File: config.mk
export PLATFORM = asap7
export DESIGN_NAME = mario_sprite_sequencer
export DESIGN_NICKNAME = d
export VERILOG_FILES = /design/src/rtl/mario_sprite_sequencer.sv
export SDC_FILE = /design/constraint.sdc
export NUM_CORES = 1
export LEC_CHECK = 0
export BUFFER_PORTS_ARGS = -buffer_cell BUFx4_ASAP7_75t_R
export CAP_MARGIN = 20
export CORE_ASPECT_RATIO = 0.7
export CORE_MARGIN = 1
export CORE_UTILIZATION = 60
export CORNER = BC
export CTS_CLUSTER_DIAMETER = 40
export DETAILED_ROUTE_END_ITERATION = 8
export PLACE_DENSITY_LB_ADDON = 0.1
export SLEW_MARGIN = 20
export SYNTH_ARGS = -nofsm -noshare
export SYNTH_HDL_FRONTEND = slang
export SYNTH_SLANG_ARGS = --single-unit
File: constraint.sdc
# times in ps, capacitances in fF
create_clock -name Clk -period 1130 [get_ports Clk]
set_input_delay 0 -clock Clk [delete_from_list [all_inputs] [get_ports Clk]]
set_output_delay 0 -clock Clk [all_outputs]
set_load 1 [all_outputs]
File: src/rtl/mario_sprite_sequencer.sv
// Purpose : animation controller for Mario's big-sprite ROMs (stand, walk 1-3, jump);
//           picks ROM + mirror once per video frame and maps each pixel to a ROM address.
// Latency : frame logic updates on frame_tick edges; pixel path has 1 clock latency.
// Ports   : Clk/Reset (sync, active-low); frame_tick, walking, facing_left, airborne,
//           pos_x/pos_y (sprite top-left), DrawX/DrawY (scan position) in;
//           rom_addr, rom_sel, pix_valid, anim_state out (all registered). No backpressure.
module mario_sprite_sequencer #(
    parameter int SPR_W     = 21,
    parameter int SPR_H     = 41,
    parameter int FRAME_DIV = 6,
    parameter int ADDR_W    = 10
) (
    input  logic              Clk,
    input  logic              Reset,
    input  logic              frame_tick,
    input  logic              walking,
    input  logic              facing_left,
    input  logic              airborne,
    input  logic [9:0]        pos_x,
    input  logic [9:0]        pos_y,
    input  logic [9:0]        DrawX,
    input  logic [9:0]        DrawY,
    output logic [ADDR_W-1:0] rom_addr,
    output logic [2:0]        rom_sel,
    output logic              pix_valid,
    output logic [1:0]        anim_state
);

    localparam logic [1:0] ST_STAND = 2'd0;
    localparam logic [1:0] ST_WALK  = 2'd1;
    localparam logic [1:0] ST_JUMP  = 2'd2;

    localparam logic [5:0]        DIV_LAST = 6'(FRAME_DIV - 1);
    localparam logic [ADDR_W-1:0] W_A      = ADDR_W'(SPR_W);
    localparam logic [ADDR_W-1:0] W_LAST   = ADDR_W'(SPR_W - 1);
    localparam logic [10:0]       W_11     = 11'(SPR_W);
    localparam logic [10:0]       H_11     = 11'(SPR_H);

    // Frame-rate state
    logic [1:0] state;
    logic [1:0] walk_idx;
    logic [5:0] div_cnt;
    logic       mirror;
    logic [9:0] pos_x_l;
    logic [9:0] pos_y_l;

    logic [1:0] state_nxt;
    logic [1:0] walk_nxt;
    logic [5:0] div_nxt;
    logic [2:0] sel_nxt;

    // Tick update: airborne has priority over walking, walking over idle.
    always_comb begin
        state_nxt = state;
        walk_nxt  = walk_idx;
        div_nxt   = div_cnt;
        if (airborne) begin
            state_nxt = ST_JUMP;
        end else if (walking) begin
            if (state == ST_WALK) begin
                if (div_cnt == DIV_LAST) begin
                    div_nxt  = 6'd0;
                    walk_nxt = (walk_idx == 2'd3) ? 2'd1 : walk_idx + 2'd1;
                end else begin
                    div_nxt = div_cnt + 6'd1;
                end
            end else begin
                // Entering WALK restarts the cadence without advancing.
                state_nxt = ST_WALK;
                walk_nxt  = 2'd1;
                div_nxt   = 6'd0;
            end
        end else begin
            state_nxt = ST_STAND;
        end

        case (state_nxt)
            ST_WALK: sel_nxt = {1'b0, walk_nxt};
            ST_JUMP: sel_nxt = 3'd4;
            default: sel_nxt = 3'd0;
        endcase
    end

    always_ff @(posedge Clk) begin
        if (!Reset) begin
            state    <= ST_STAND;
            walk_idx <= 2'd1;
            div_cnt  <= 6'd0;
            mirror   <= 1'b0;
            pos_x_l  <= 10'd0;
            pos_y_l  <= 10'd0;
            rom_sel  <= 3'd0;
        end else if (frame_tick) begin
            state    <= state_nxt;
            walk_idx <= walk_nxt;
            div_cnt  <= div_nxt;
            mirror   <= facing_left;
            pos_x_l  <= pos_x;
            pos_y_l  <= pos_y;
            rom_sel  <= sel_nxt;
        end
    end

    assign anim_state = state;

    // Pixel path. Offsets are taken with a zero-extended 11-bit subtraction so a
    // negative offset shows up as bit 10 set instead of wrapping into the box.
    logic [10:0]       dx;
    logic [10:0]       dy;
    logic              inbox;
    logic [ADDR_W-1:0] col;
    logic [ADDR_W-1:0] addr_nxt;

    always_comb begin
        dx       = {1'b0, DrawX} - {1'b0, pos_x_l};
        dy       = {1'b0, DrawY} - {1'b0, pos_y_l};
        inbox    = !dx[10] && !dy[10] && (dx < W_11) && (dy < H_11);
        col      = mirror ? (W_LAST - ADDR_W'(dx)) : ADDR_W'(dx);
        addr_nxt = inbox ? (ADDR_W'(dy) * W_A + col) : '0;
    end

    always_ff @(posedge Clk) begin
        if (!Reset) begin
            rom_addr  <= '0;
            pix_valid <= 1'b0;
        end else begin
            rom_addr  <= addr_nxt;
            pix_valid <= inbox;
        end
    end

endmodule

==> flow_summary.json, run 1 <==
{
  "mapped_avg_cell_area_um2": 0.1290,
  "regToRegStartpoint": "pos_x_l[1]",
  "p_seq_share_pct": 18.8,
  "ffs_latches_synth": 44,
  "multi_input_area_um2": 38.51,
  "number_of_global_route_vias_before_repair": 3705,
  "drtIter0Drc": 89,
  "setup_viol": 0,
  "min_period_ps": 553.5,
  "final.period_utilization_pct": 48.99,
  "fin_nets": 589,
  "top_level_ports": 62,
  "dr_total_vias": 3979,
  "power_leakage_nw": 46.56,
  "sequential_area_share_after_synthesis_pct": 23.34,
  "synth.top_cells.by_area": "DFFHQNx1_ASAP7_75t_R (23%), XNOR2x2_ASAP7_75t_R (13%), XOR2x2_ASAP7_75t_R (7.6%)",
  "fillers": 461,
  "achievable-frequency_ghz": 1.807,
  "grt_usage_pct": 9.083,
  "switching_share_pct": 39.00,
  "number_of_vias_per_cell_after_detailed_routing": 6.802,
  "tritoncts_num_sinks": 44,
  "layout.cell_area.non_filler_um2": 66.11,
  "result_of_the_run": "complete, no violations",
  "cts-buffers-inserted": 5,
  "power_dens_cells_mw_per_mm2": 5218,
  "synth_most_common_cell": "INVx1_ASAP7_75t_R",
  "category_of_the_worst_setup_path_capture_point": "register",
  "min_to": "pos_x_l[5]",
  "routabilityCongestion": 0.5507,
  "r2r_end": "rom_addr[9]",
  "post_route_cells_drive_above_1_share_pct": 56.74,
  "worst-r2r-cell-count": 21,
  "worst_max_slew_margin_expressed_relative_to_the_limit_pct": 52.93,
  "required_time_of_the_worst_setup_path_ps": 1166,
  "gr-total-overflow": 0,
  "timing_worst_slew_pin_value_ps": 150.6,
  "dr.pass1.iters": 3,
  "synth_ff_type": "DFFHQNx1_ASAP7_75t_R",
  "worst_skew_late_latency_ps": 44,
  "totalNegativeSetupSlack_ps": 0,
  "hold_violations": 0,
  "dpl.hpwl_um": 744.4,
  "post_detailed_route_count_of_antenna_violating_nets": 0,
  "syn-cell-area_um2": 54.97,
  "post_drt_wl_per_cell_um": 1.632,
  "wire_length_of_the_first_global_routing_pass_um": 1615,
  "timing.reg2reg.setup_slack_ps": 576,
  "synth.cells.most_frequent": "INVx1_ASAP7_75t_R (47), XNOR2x2_ASAP7_75t_R (45), DFFHQNx1_ASAP7_75t_R (44)",
  "post_detailed_route_drc_marker_count": 0,
  "die_width_um": 13.44,
  "full_die_area_um2": 134.5,
  "std_cell_rows": 29,
  "pin_count_of_the_biggest_net_entering_global_routing": 32,
  "netlist.area_leader.share_pct": 23.34,
  "synth_warnings": 1,
  "clk_path_buf_depth": 2,
  "yosysUniqueCellTypes": 39,
  "tritoncts_clock_tree": "done",
  "cts_max_level": 2,
  "place_area_um2": 61.66,
  "report.final.slew_viol_count": 0,
  "net-switching-power_uw": 134.5,
  "mappedNetlistNets": 489,
  "finalPower_uw": 344.9,
  "cts.reportedPaths.clkPinSlew_ps": 21,
  "max-cap-violations": 0,
  "critical_path.startpoint_type": "register",
  "timing_worst_setup_path_type": "reg -> reg",
  "floorplan.initialDensity_pct": 61.61,
  "hold_path.startpoint": "pos_x[5]",
  "worstPathMaxFanout": 6,
  "cts-resized-gates": 0,
  "syn_to_layout_area_delta_pct": 20.26,
  "placement.io_buffers": 61,
  "share_of_power_burned_in_combinational_logic_pct": 71.0,
  "synth_area_leader_cell": "DFFHQNx1_ASAP7_75t_R",
  "totalWireLength_um": 955,
  "worstPathArrival_ps": 589,
  "cts.root.buffer_cell": "BUFx4_ASAP7_75t_R",
  "postSynthCellCount": 426,
  "async_reset_ff_share_pct": 0,
  "die_h_um": 10.01,
  "grt_setup_unrepaired": "false",
  "power_internal_uw": 210.4,
  "area.sequential_um2": 12.83,
  "antenna-diode-count": 0,
  "hold-path-cell-count": 4,
  "clock_power_share_pct": 10.2,
  "layout_skew_ps": 3.047,
  "design.core.area_um2": 89.22,
  "hp-class": "in -> reg",
  "vdd_ir_drop_max_uv": 2031
}
[worst max-delay path by stage]
stage / startpoint / end / slack (ps) / cells after the start
2_1_floorplan: pos_x_l[1] / rom_addr[9] / 593 / 22
3_3_place_gp: pos_x_l[1] / rom_addr[9] / 581 / 21
3_5_place_dp: pos_x_l[1] / rom_addr[9] / 574 / 21
4_1_cts: pos_x_l[1] / rom_addr[9] / 575 / 21
5_1_grt: pos_x_l[1] / rom_addr[9] / 556 / 22
6_report: pos_x_l[1] / rom_addr[9] / 576 / 21
[kinds of logic after synthesis]
group	Yosys count	synth area share (%)
AO/OA/AOI/OAI	86	18.38
XOR/XNOR	71	20.72
adder cells (fa/ha/maj)	28	8.939
buffers and inverters	67	6.605
flip-flops	44	23.34
AND/OR/NAND/NOR	130	22.02
[power by group through the flow]
stage	Combinational, mW	Clock (mW)	Sequential (mW)
6_report	0.245	0.0350	0.0648
5_1_grt	0.255	0.0371	0.0651
4_1_cts	0.246	0.0355	0.0648
3_5_place_dp	0.242	0	0.0671
3_3_place_gp	0.240	0	0.0670
2_1_floorplan	0.225	0	0.0653
[state kept, by name (all words and copies together) (netlist names)]
| name | cells |
|---|---|
| anim_state | 1 |
| div_cnt | 6 |
| mirror | 1 |
| pix_valid | 1 |
| pos_x_l | 10 |
| pos_y_l | 10 |
| rom_addr | 10 |
| rom_sel | 3 |
| walk_idx | 2 |
[repair_timing]
item	CTS	global route
setup buffers	0	0
hold endpoints to repair	29	0
hold buffers	50	0
[cell type report]
type	instances	area share, %
clock buffer	6	0.9484
multi-input combinational	315	58.25
sequential	44	19.41
tap	58	2.558
clock inverter	2	0.2647
inverter	47	3.110
timing repair buffer	113	15.46
[cell usage in the layout, fill, tap and decap left out, types with 18 or more instances in the layout]
cell	count
AND2x2_ASAP7_75t_R	22
AND3x1_ASAP7_75t_R	18
AO21x1_ASAP7_75t_R	19
BUFx2_ASAP7_75t_R	50
BUFx4_ASAP7_75t_R	66
DFFHQNx1_ASAP7_75t_R	44
INVx1_ASAP7_75t_R	47
NAND2x1_ASAP7_75t_R	31
OA211x2_ASAP7_75t_R	30
XNOR2x2_ASAP7_75t_R	45
XOR2x2_ASAP7_75t_R	26
[through the flow]
step                      cells  util [%]  hold WS [ps]  setup WS, ps
final                       585     74.10         2.770         576.5
after global routing        585     74.10         2.060         555.8
after CTS                   585     74.10         2.307         574.8
after detailed placement    527     69.11         24.40         574.5
after global placement      525     68.72         24.46         580.5
after floorplan             426         -         5.115         593.0
[critical path, cell delays in order (launching register included)]
cell and delay [ps]:
DFFHQNx1_ASAP7_75t_R 55, INVx1_ASAP7_75t_R 16, FAx1_ASAP7_75t_R 28, MAJx2_ASAP7_75t_R 24
MAJx2_ASAP7_75t_R 18, XNOR2x2_ASAP7_75t_R 26, AO21x1_ASAP7_75t_R 21, AO21x1_ASAP7_75t_R 18
XOR2x2_ASAP7_75t_R 27, XNOR2x2_ASAP7_75t_R 28, FAx1_ASAP7_75t_R 39, INVx1_ASAP7_75t_R 12
FAx1_ASAP7_75t_R 41, INVx1_ASAP7_75t_R 14, FAx1_ASAP7_75t_R 29, MAJx2_ASAP7_75t_R 26
MAJx2_ASAP7_75t_R 18, XNOR2x2_ASAP7_75t_R 21, XNOR2x2_ASAP7_75t_R 27, AO21x1_ASAP7_75t_R 20
NAND3x1_ASAP7_75t_R 12, AND4x1_ASAP7_75t_R 23
[metal layers]
| metal | wire, um | track usage [%] | vias to the layer above |
|---|---|---|---|
| M6 | 0 | 0 | 0 |
| M7 | 0 | 0 | - |
| M2 | 403 | 20.90 | 2197 |
| M5 | 18 | 1.529 | 0 |
| M3 | 453 | 17.82 | 161 |
| M4 | 79 | 3.794 | 25 |
| M1 | - | - | 1596 |
No activity file was read; power rests on OpenSTA's default activity.
==> run 2, diff against run 1 <==
--- a/config.mk
+++ b/config.mk
@@ -9,7 +9,7 @@
 export CAP_MARGIN = 20
 export CORE_ASPECT_RATIO = 0.7
 export CORE_MARGIN = 1
-export CORE_UTILIZATION = 60
+export CORE_UTILIZATION = 59
 export CORNER = BC
 export CTS_CLUSTER_DIAMETER = 40
 export DETAILED_ROUTE_END_ITERATION = 8
==> constraint.sdc (replaced) <==
# times in ps, capacitances in fF
create_clock -name Clk -period 540 [get_ports Clk]
set_input_delay 0 -clock Clk [delete_from_list [all_inputs] [get_ports Clk]]
set_output_delay 0 -clock Clk [all_outputs]
set_load 1 [all_outputs]
==> flow_summary.json, run 2 (same netlist as run 1, synthesis figures left out) <==
{
  "clock_power_share_pct": 10.0,
  "syn_to_layout_area_delta_pct": 20.77,
  "number_of_vias_per_cell_after_detailed_routing": 6.717,
  "m2Wirelength_um": 403,
  "post_drt_wl_per_cell_um": 1.668,
  "cts-buffers-inserted": 5,
  "gr-total-overflow": 0,
  "path_cells": "NOR2x1 -> FAx1 -> MAJx2 -> MAJx2 -> XNOR2x2 -> AO21x2 -> NOR2x1 -> XNOR2x2 -> XNOR2x2 -> FAx1 -> FAx1 -> INVx1 -> FAx1 -> INVx1 -> FAx1 -> MAJx2 -> MAJx2 -> XNOR2x2 -> XNOR2x2 -> AO21x1 -> NAND3x1 -> AND4x1",
  "layout_commonest_cell": "BUFx4_ASAP7_75t_R",
  "wl_m4_um": 93,
  "grt_usage_pct": 9.082,
  "groute.layer.m4.usage_pct": 3.893,
  "tritoncts_num_sinks": 44,
  "post_detailed_route_count_of_antenna_violating_nets": 0,
  "timing_worst_setup_path_type": "reg -> reg",
  "dr.pass1.iters": 3,
  "critical-path-max-stage-delay_ps": 43,
  "worstPathArrival_ps": 562,
  "most_used_cells_in_the_layout_excluding_fill_and_tap_cells": "BUFx4_ASAP7_75t_R (66), BUFx2_ASAP7_75t_R (50), INVx1_ASAP7_75t_R (47)",
  "fin_nets": 594,
  "result_of_the_run": "complete, no violations",
  "pin_count_of_the_biggest_net_entering_global_routing": 44,
  "worstPathMaxFanout": 3,
  "min_period_ps": 523.1,
  "power_dens_cells_mw_per_mm2": 11060,
  "dp_cells": 531,
  "dpl.hpwl_um": 770.6,
  "post_detailed_route_drc_marker_count": 0,
  "category_of_the_worst_setup_path_capture_point": "register",
  "share_of_power_burned_in_combinational_logic_pct": 71.7,
  "busiest_layer": "M2",
  "hp-class": "in -> reg",
  "placement.io_buffers": 61,
  "grt_setup_unrepaired": "true",
  "std_cell_rows": 29,
  "timing_worst_slew_pin_value_ps": 93.83,
  "dr_total_vias": 3963,
  "cts.root.buffer_cell": "BUFx4_ASAP7_75t_R",
  "switching_share_pct": 38.73,
  "max-cap-violations": 0,
  "critical_path.startpoint_type": "register",
  "top_regs": "pos_x_l (10), pos_y_l (10), rom_addr (10)",
  "drtIter0Drc": 121,
  "power_leakage_nw": 46.86,
  "achievable-frequency_ghz": 1.912,
  "worst_skew_late_latency_ps": 44,
  "report.final.slew_viol_count": 0,
  "die_width_um": 13.54,
  "die_h_um": 10.08,
  "antenna-diode-count": 0,
  "vdd_ir_drop_max_uv": 4520,
  "post_route_cells_drive_above_1_share_pct": 57.33,
  "worst_max_slew_margin_expressed_relative_to_the_limit_pct": 70.68,
  "stdcell_count": 590,
  "full_die_area_um2": 136.4,
  "critPathSlowestCell": "DFFHQNx1_ASAP7_75t_R",
  "fillers": 441,
  "top_level_ports": 62,
  "final.period_utilization_pct": 96.87,
  "cts.reportedPaths.clkPinSlew_ps": 22,
  "routabilityCongestion": 0.5557,
  "finalCoreUtilization_pct": 73.71,
  "p_seq_share_pct": 18.3,
  "setup_viol": 0,
  "net-switching-power_uw": 284.3,
  "global_route.usage.m3_pct": 18.13,
  "required_time_of_the_worst_setup_path_ps": 579,
  "power_internal_uw": 449.8,
  "cts_max_level": 2,
  "length_of_routed_m3_wiring_um": 466,
  "clk_path_buf_depth": 2,
  "minimum_hold_slack_ps": 2.937,
  "number_of_global_route_vias_before_repair": 3819,
  "groute.layer.m2.usage_pct": 20.57,
  "totalWireLength_um": 984,
  "design.core.area_um2": 90.06,
  "layout_skew_ps": 2.724,
  "hold_violations": 0,
  "tritoncts_clock_tree": "done",
  "wire_length_of_the_first_global_routing_pass_um": 1636,
  "floorplan.initialDensity_pct": 61.03
}
==> run 2: cell types whose count changed in the layout (fill, tap and decap cells not counted), sizes merged <==
cell / previous run / this run
BUF: 119 / 124
==> run 2: layout make-up <==
class	count	area (um2)	area share, %
tap	58	1.691	2.548
multi-input combinational	315	38.52	58.03
clock buffer	6	0.6269	0.9444
timing repair buffer	118	10.48	15.79
clock inverter	2	0.1750	0.2636
sequential	44	12.83	19.33
inverter	47	2.056	3.097
==> run 2: layer usage <==
metal | vias up | part of all wire (%)
M2 | 2162 | 41
M4 | 23 | 9.5
M6 | 0 | 0
M3 | 172 | 47
M1 | 1606 | -
M7 | - | 0
M5 | 0 | 2.1
==> run 2: power by group through the flow <==
stage / registers (mW) / clock network, mW / logic, mW
floorplan: 0.137 / 0 / 0.471
global placement: 0.139 / 0 / 0.510
detailed placement: 0.139 / 0 / 0.514
CTS: 0.135 / 0.0741 / 0.523
global route: 0.135 / 0.0776 / 0.550
finish: 0.135 / 0.0735 / 0.526
==> run 2: per-stage QoR <==
stage | setup TNS (ps) | setup slack [ps] | power [mW] | area, um2
floorplan | 0 | 3.039 | 0.6074 | 54.97
global placement | 0 | 15.30 | 0.6488 | 61.83
detailed placement | 0 | 6.838 | 0.6536 | 61.83
CTS | 0 | 10.13 | 0.7321 | 66.28
global route | -3.176 | -3.176 | 0.7622 | 66.38
finish | 0 | 16.91 | 0.7342 | 66.38
==> run 2: final timing paths <==
path                                     to  slack [ps]  cells after the start        from
worst max-delay path            rom_addr[9]          17                     22  pos_x_l[0]
worst min-delay path             pos_x_l[8]           3                      4    pos_x[8]
worst max register to register  rom_addr[9]          17                     22  pos_x_l[0]
worst min register to register   div_cnt[5]          50                      2  div_cnt[5]
==> run 2: worst max-delay path: cells and delay by family (launching register included) <==
kind            cells  cell delay [ps]
compound gates      2               41
xor+xnor            5              124
fa+ha+maj           9              223
buf+inv             2               27
flops               1               43
simple gates        4               58
==> run 2: timing repair <==
action                                 4_1_cts  5_1_grt
setup buffers                                0        1
setup endpoints to repair                    0        1
hold buffers                                50        0
endpoints found under the hold margin       29        0
gates resized for setup                      0        1
==> run 3, diff against run 2 <==
==> constraint.sdc (replaced) <==
# times in ps, capacitances in fF
create_clock -name Clk -period 540 [get_ports Clk]
set_input_delay 27 -clock Clk [delete_from_list [all_inputs] [get_ports Clk]]
set_output_delay 27 -clock Clk [all_outputs]
set_load 1 [all_outputs]
==> flow_summary.json, run 3 (same netlist as run 1, synthesis figures left out) <==
{
  "clk_path_buf_depth": 2,
  "achievable-frequency_ghz": 1.907,
  "floorplan.initialDensity_pct": 61.03,
  "totalWireLength_um": 943,
  "p_seq_share_pct": 17.4,
  "share_of_power_burned_in_combinational_logic_pct": 67.2,
  "full_die_area_um2": 136.4,
  "power_dens_cells_mw_per_mm2": 12160,
  "dp_worst_setup_slack_ps": 3.030,
  "post_detailed_route_count_of_antenna_violating_nets": 0,
  "antenna-diode-count": 0,
  "fillers": 465,
  "placement.io_buffers": 61,
  "power_internal_uw": 487.7,
  "worst-r2r-cell-count": 22,
  "std_cell_rows": 29,
  "cts-buffers-inserted": 5,
  "gr-total-overflow": 0,
  "dpl.hpwl_um": 773,
  "syn_to_layout_area_delta_pct": 15.54,
  "vdd_ir_drop_max_uv": 4206,
  "layout_skew_ps": 3.386,
  "post_detailed_route_drc_marker_count": 0,
  "cp_num_buf_inv": 3,
  "max-cap-violations": 0,
  "die_width_um": 13.54,
  "endpoint": "rom_addr[9]",
  "cts.root.buffer_cell": "BUFx4_ASAP7_75t_R",
  "worstPathArrival_ps": 561,
  "routabilityCongestion": 0.5571,
  "hold_violations": 0,
  "cts.reportedPaths.clkPinSlew_ps": 22,
  "critPathSlowestCell": "FAx1_ASAP7_75t_R",
  "path_cells": "INVx1 -> FAx1 -> MAJx2 -> MAJx2 -> XNOR2x2 -> AO21x2 -> NOR2x1 -> XNOR2x2 -> XNOR2x2 -> FAx1 -> FAx1 -> INVx1 -> FAx1 -> INVx1 -> FAx1 -> MAJx2 -> MAJx2 -> XNOR2x2 -> XNOR2x2 -> AO21x1 -> NAND3x1 -> AND4x1",
  "top_level_ports": 62,
  "dr.pass1.iters": 3,
  "result_of_the_run": "complete, no violations",
  "report.final.slew_viol_count": 0,
  "worstPathMaxFanout": 3,
  "wire_length_of_the_first_global_routing_pass_um": 1586,
  "post_cts_hold_buffer_count": 0,
  "critical_path.startpoint": "pos_x_l[1]",
  "finalCoreUtilization_pct": 70.52,
  "switching_share_pct": 36.84,
  "power_leakage_nw": 45.52,
  "top_regs": "pos_x_l (10), pos_y_l (10), rom_addr (10)",
  "die_h_um": 10.08,
  "min_period_ps": 524.4,
  "fin_nets": 545,
  "pin_count_of_the_biggest_net_entering_global_routing": 44,
  "clock_power_share_pct": 15.5,
  "timing_worst_slew_pin_value_ps": 98.02,
  "depth_of_the_critical_timing_path_with_buffers_and_inverters_included": 22,
  "regToRegStartpoint": "pos_x_l[1]",
  "grt_usage_pct": 9.051,
  "critical_path.startpoint_type": "register",
  "post_drt_wl_per_cell_um": 1.743,
  "r2r_end": "rom_addr[9]",
  "timing_worst_setup_path_type": "reg -> reg",
  "critical-path-max-stage-delay_ps": 43,
  "layout_commonest_cell": "BUFx4_ASAP7_75t_R",
  "tritoncts_clock_tree": "done",
  "timing.critical_path.max_delay_family": "adder cells",
  "tritoncts_num_sinks": 44,
  "hp-class": "in -> reg",
  "area.sequential_um2": 12.83,
  "most_used_cells_in_the_layout_excluding_fill_and_tap_cells": "BUFx4_ASAP7_75t_R (66), INVx1_ASAP7_75t_R (47), XNOR2x2_ASAP7_75t_R (45)",
  "dr_total_vias": 3769,
  "number_of_vias_per_cell_after_detailed_routing": 6.967,
  "post_route_cells_drive_above_1_share_pct": 53.00,
  "drtIter0Drc": 80,
  "timing.reg2reg.setup_slack_ps": 16,
  "grt_setup_unrepaired": "true",
  "cts_max_level": 2,
  "category_of_the_worst_setup_path_capture_point": "register",
  "number_of_global_route_vias_before_repair": 3550,
  "multi_input_area_um2": 38.52,
  "worst_skew_late_latency_ps": 45,
  "design.core.area_um2": 90.06,
  "setup_viol": 0,
  "worst_max_slew_margin_expressed_relative_to_the_limit_pct": 69.37,
  "required_time_of_the_worst_setup_path_ps": 576,
  "net-switching-power_uw": 284.5,
  "timing.final.ws_setup_ps": 15.60,
  "final.period_utilization_pct": 97.11
}
==> run 3: cell count changes in the layout (fill, tap and decap cells not counted) <==
cell and change:
BUFx4f_ASAP7_75t_R -1, INVx3_ASAP7_75t_R -1, BUFx2_ASAP7_75t_R -50, BUFx24_ASAP7_75t_R +2, BUFx3_ASAP7_75t_R +1
==> run 3: power groups by stage <==
stage | clock network, mW | logic [mW] | registers, mW
CTS | 0.121 | 0.516 | 0.134
detailed placement | 0 | 0.515 | 0.139
global placement | 0 | 0.510 | 0.139
floorplan | 0 | 0.471 | 0.137
finish | 0.119 | 0.519 | 0.134
global route | 0.125 | 0.540 | 0.135
==> run 3: timing repair <==
action	in CTS	in global routing
endpoints found under the setup margin	0	1
setup buffers	0	1
gates resized for setup	0	1
==> run 3: area by class of cell <==
class                      count  share of cell area (%)
tap                           58                   2.663
sequential                    44                   20.20
multi-input combinational    315                   60.65
clock buffer                   7                   2.181
clock inverter                 1                  0.1607
inverter                      47                   3.237
timing repair buffer          69                   10.90
==> run 3: stage by stage <==
stage	hold WS, ps	power, mW	std cells	setup TNS, ps	cell area (um2)
after floorplan	32.12	0.6074	426	0	54.97
after global placement	46.95	0.6489	532	0	61.92
after detailed placement	46.94	0.6536	532	0	61.92
after CTS	1.875	0.7711	540	0	63.41
after global routing	1.031	0.7998	541	-2.529	63.51
final	2.517	0.7723	541	0	63.51
==> run 3: worst min-delay path by stage <==
stage                     startpoint          to  slack [ps]  cells past startpoint
after global routing        airborne  rom_sel[2]           1                      2
after CTS                   airborne  rom_sel[2]           2                      2
final                       airborne  rom_sel[2]           3                      2
after floorplan             airborne  rom_sel[2]          32                      1
after detailed placement  rom_sel[1]  rom_sel[1]          47                      2
after global placement    rom_sel[1]  rom_sel[1]          47                      2
==> run 3: metal layers <==
metal | share of wire [%] | routed length [um] | global-route usage (%) | up-vias
M6 | 0 | 0 | 0 | 0
M2 | 42 | 397 | 21.54 | 2049
M4 | 10 | 95 | 3.893 | 28
M7 | 0 | 0 | 0 | -
M3 | 45 | 422 | 16.48 | 182
M1 | - | - | - | 1510
M5 | 2.9 | 27 | 2.408 | 0
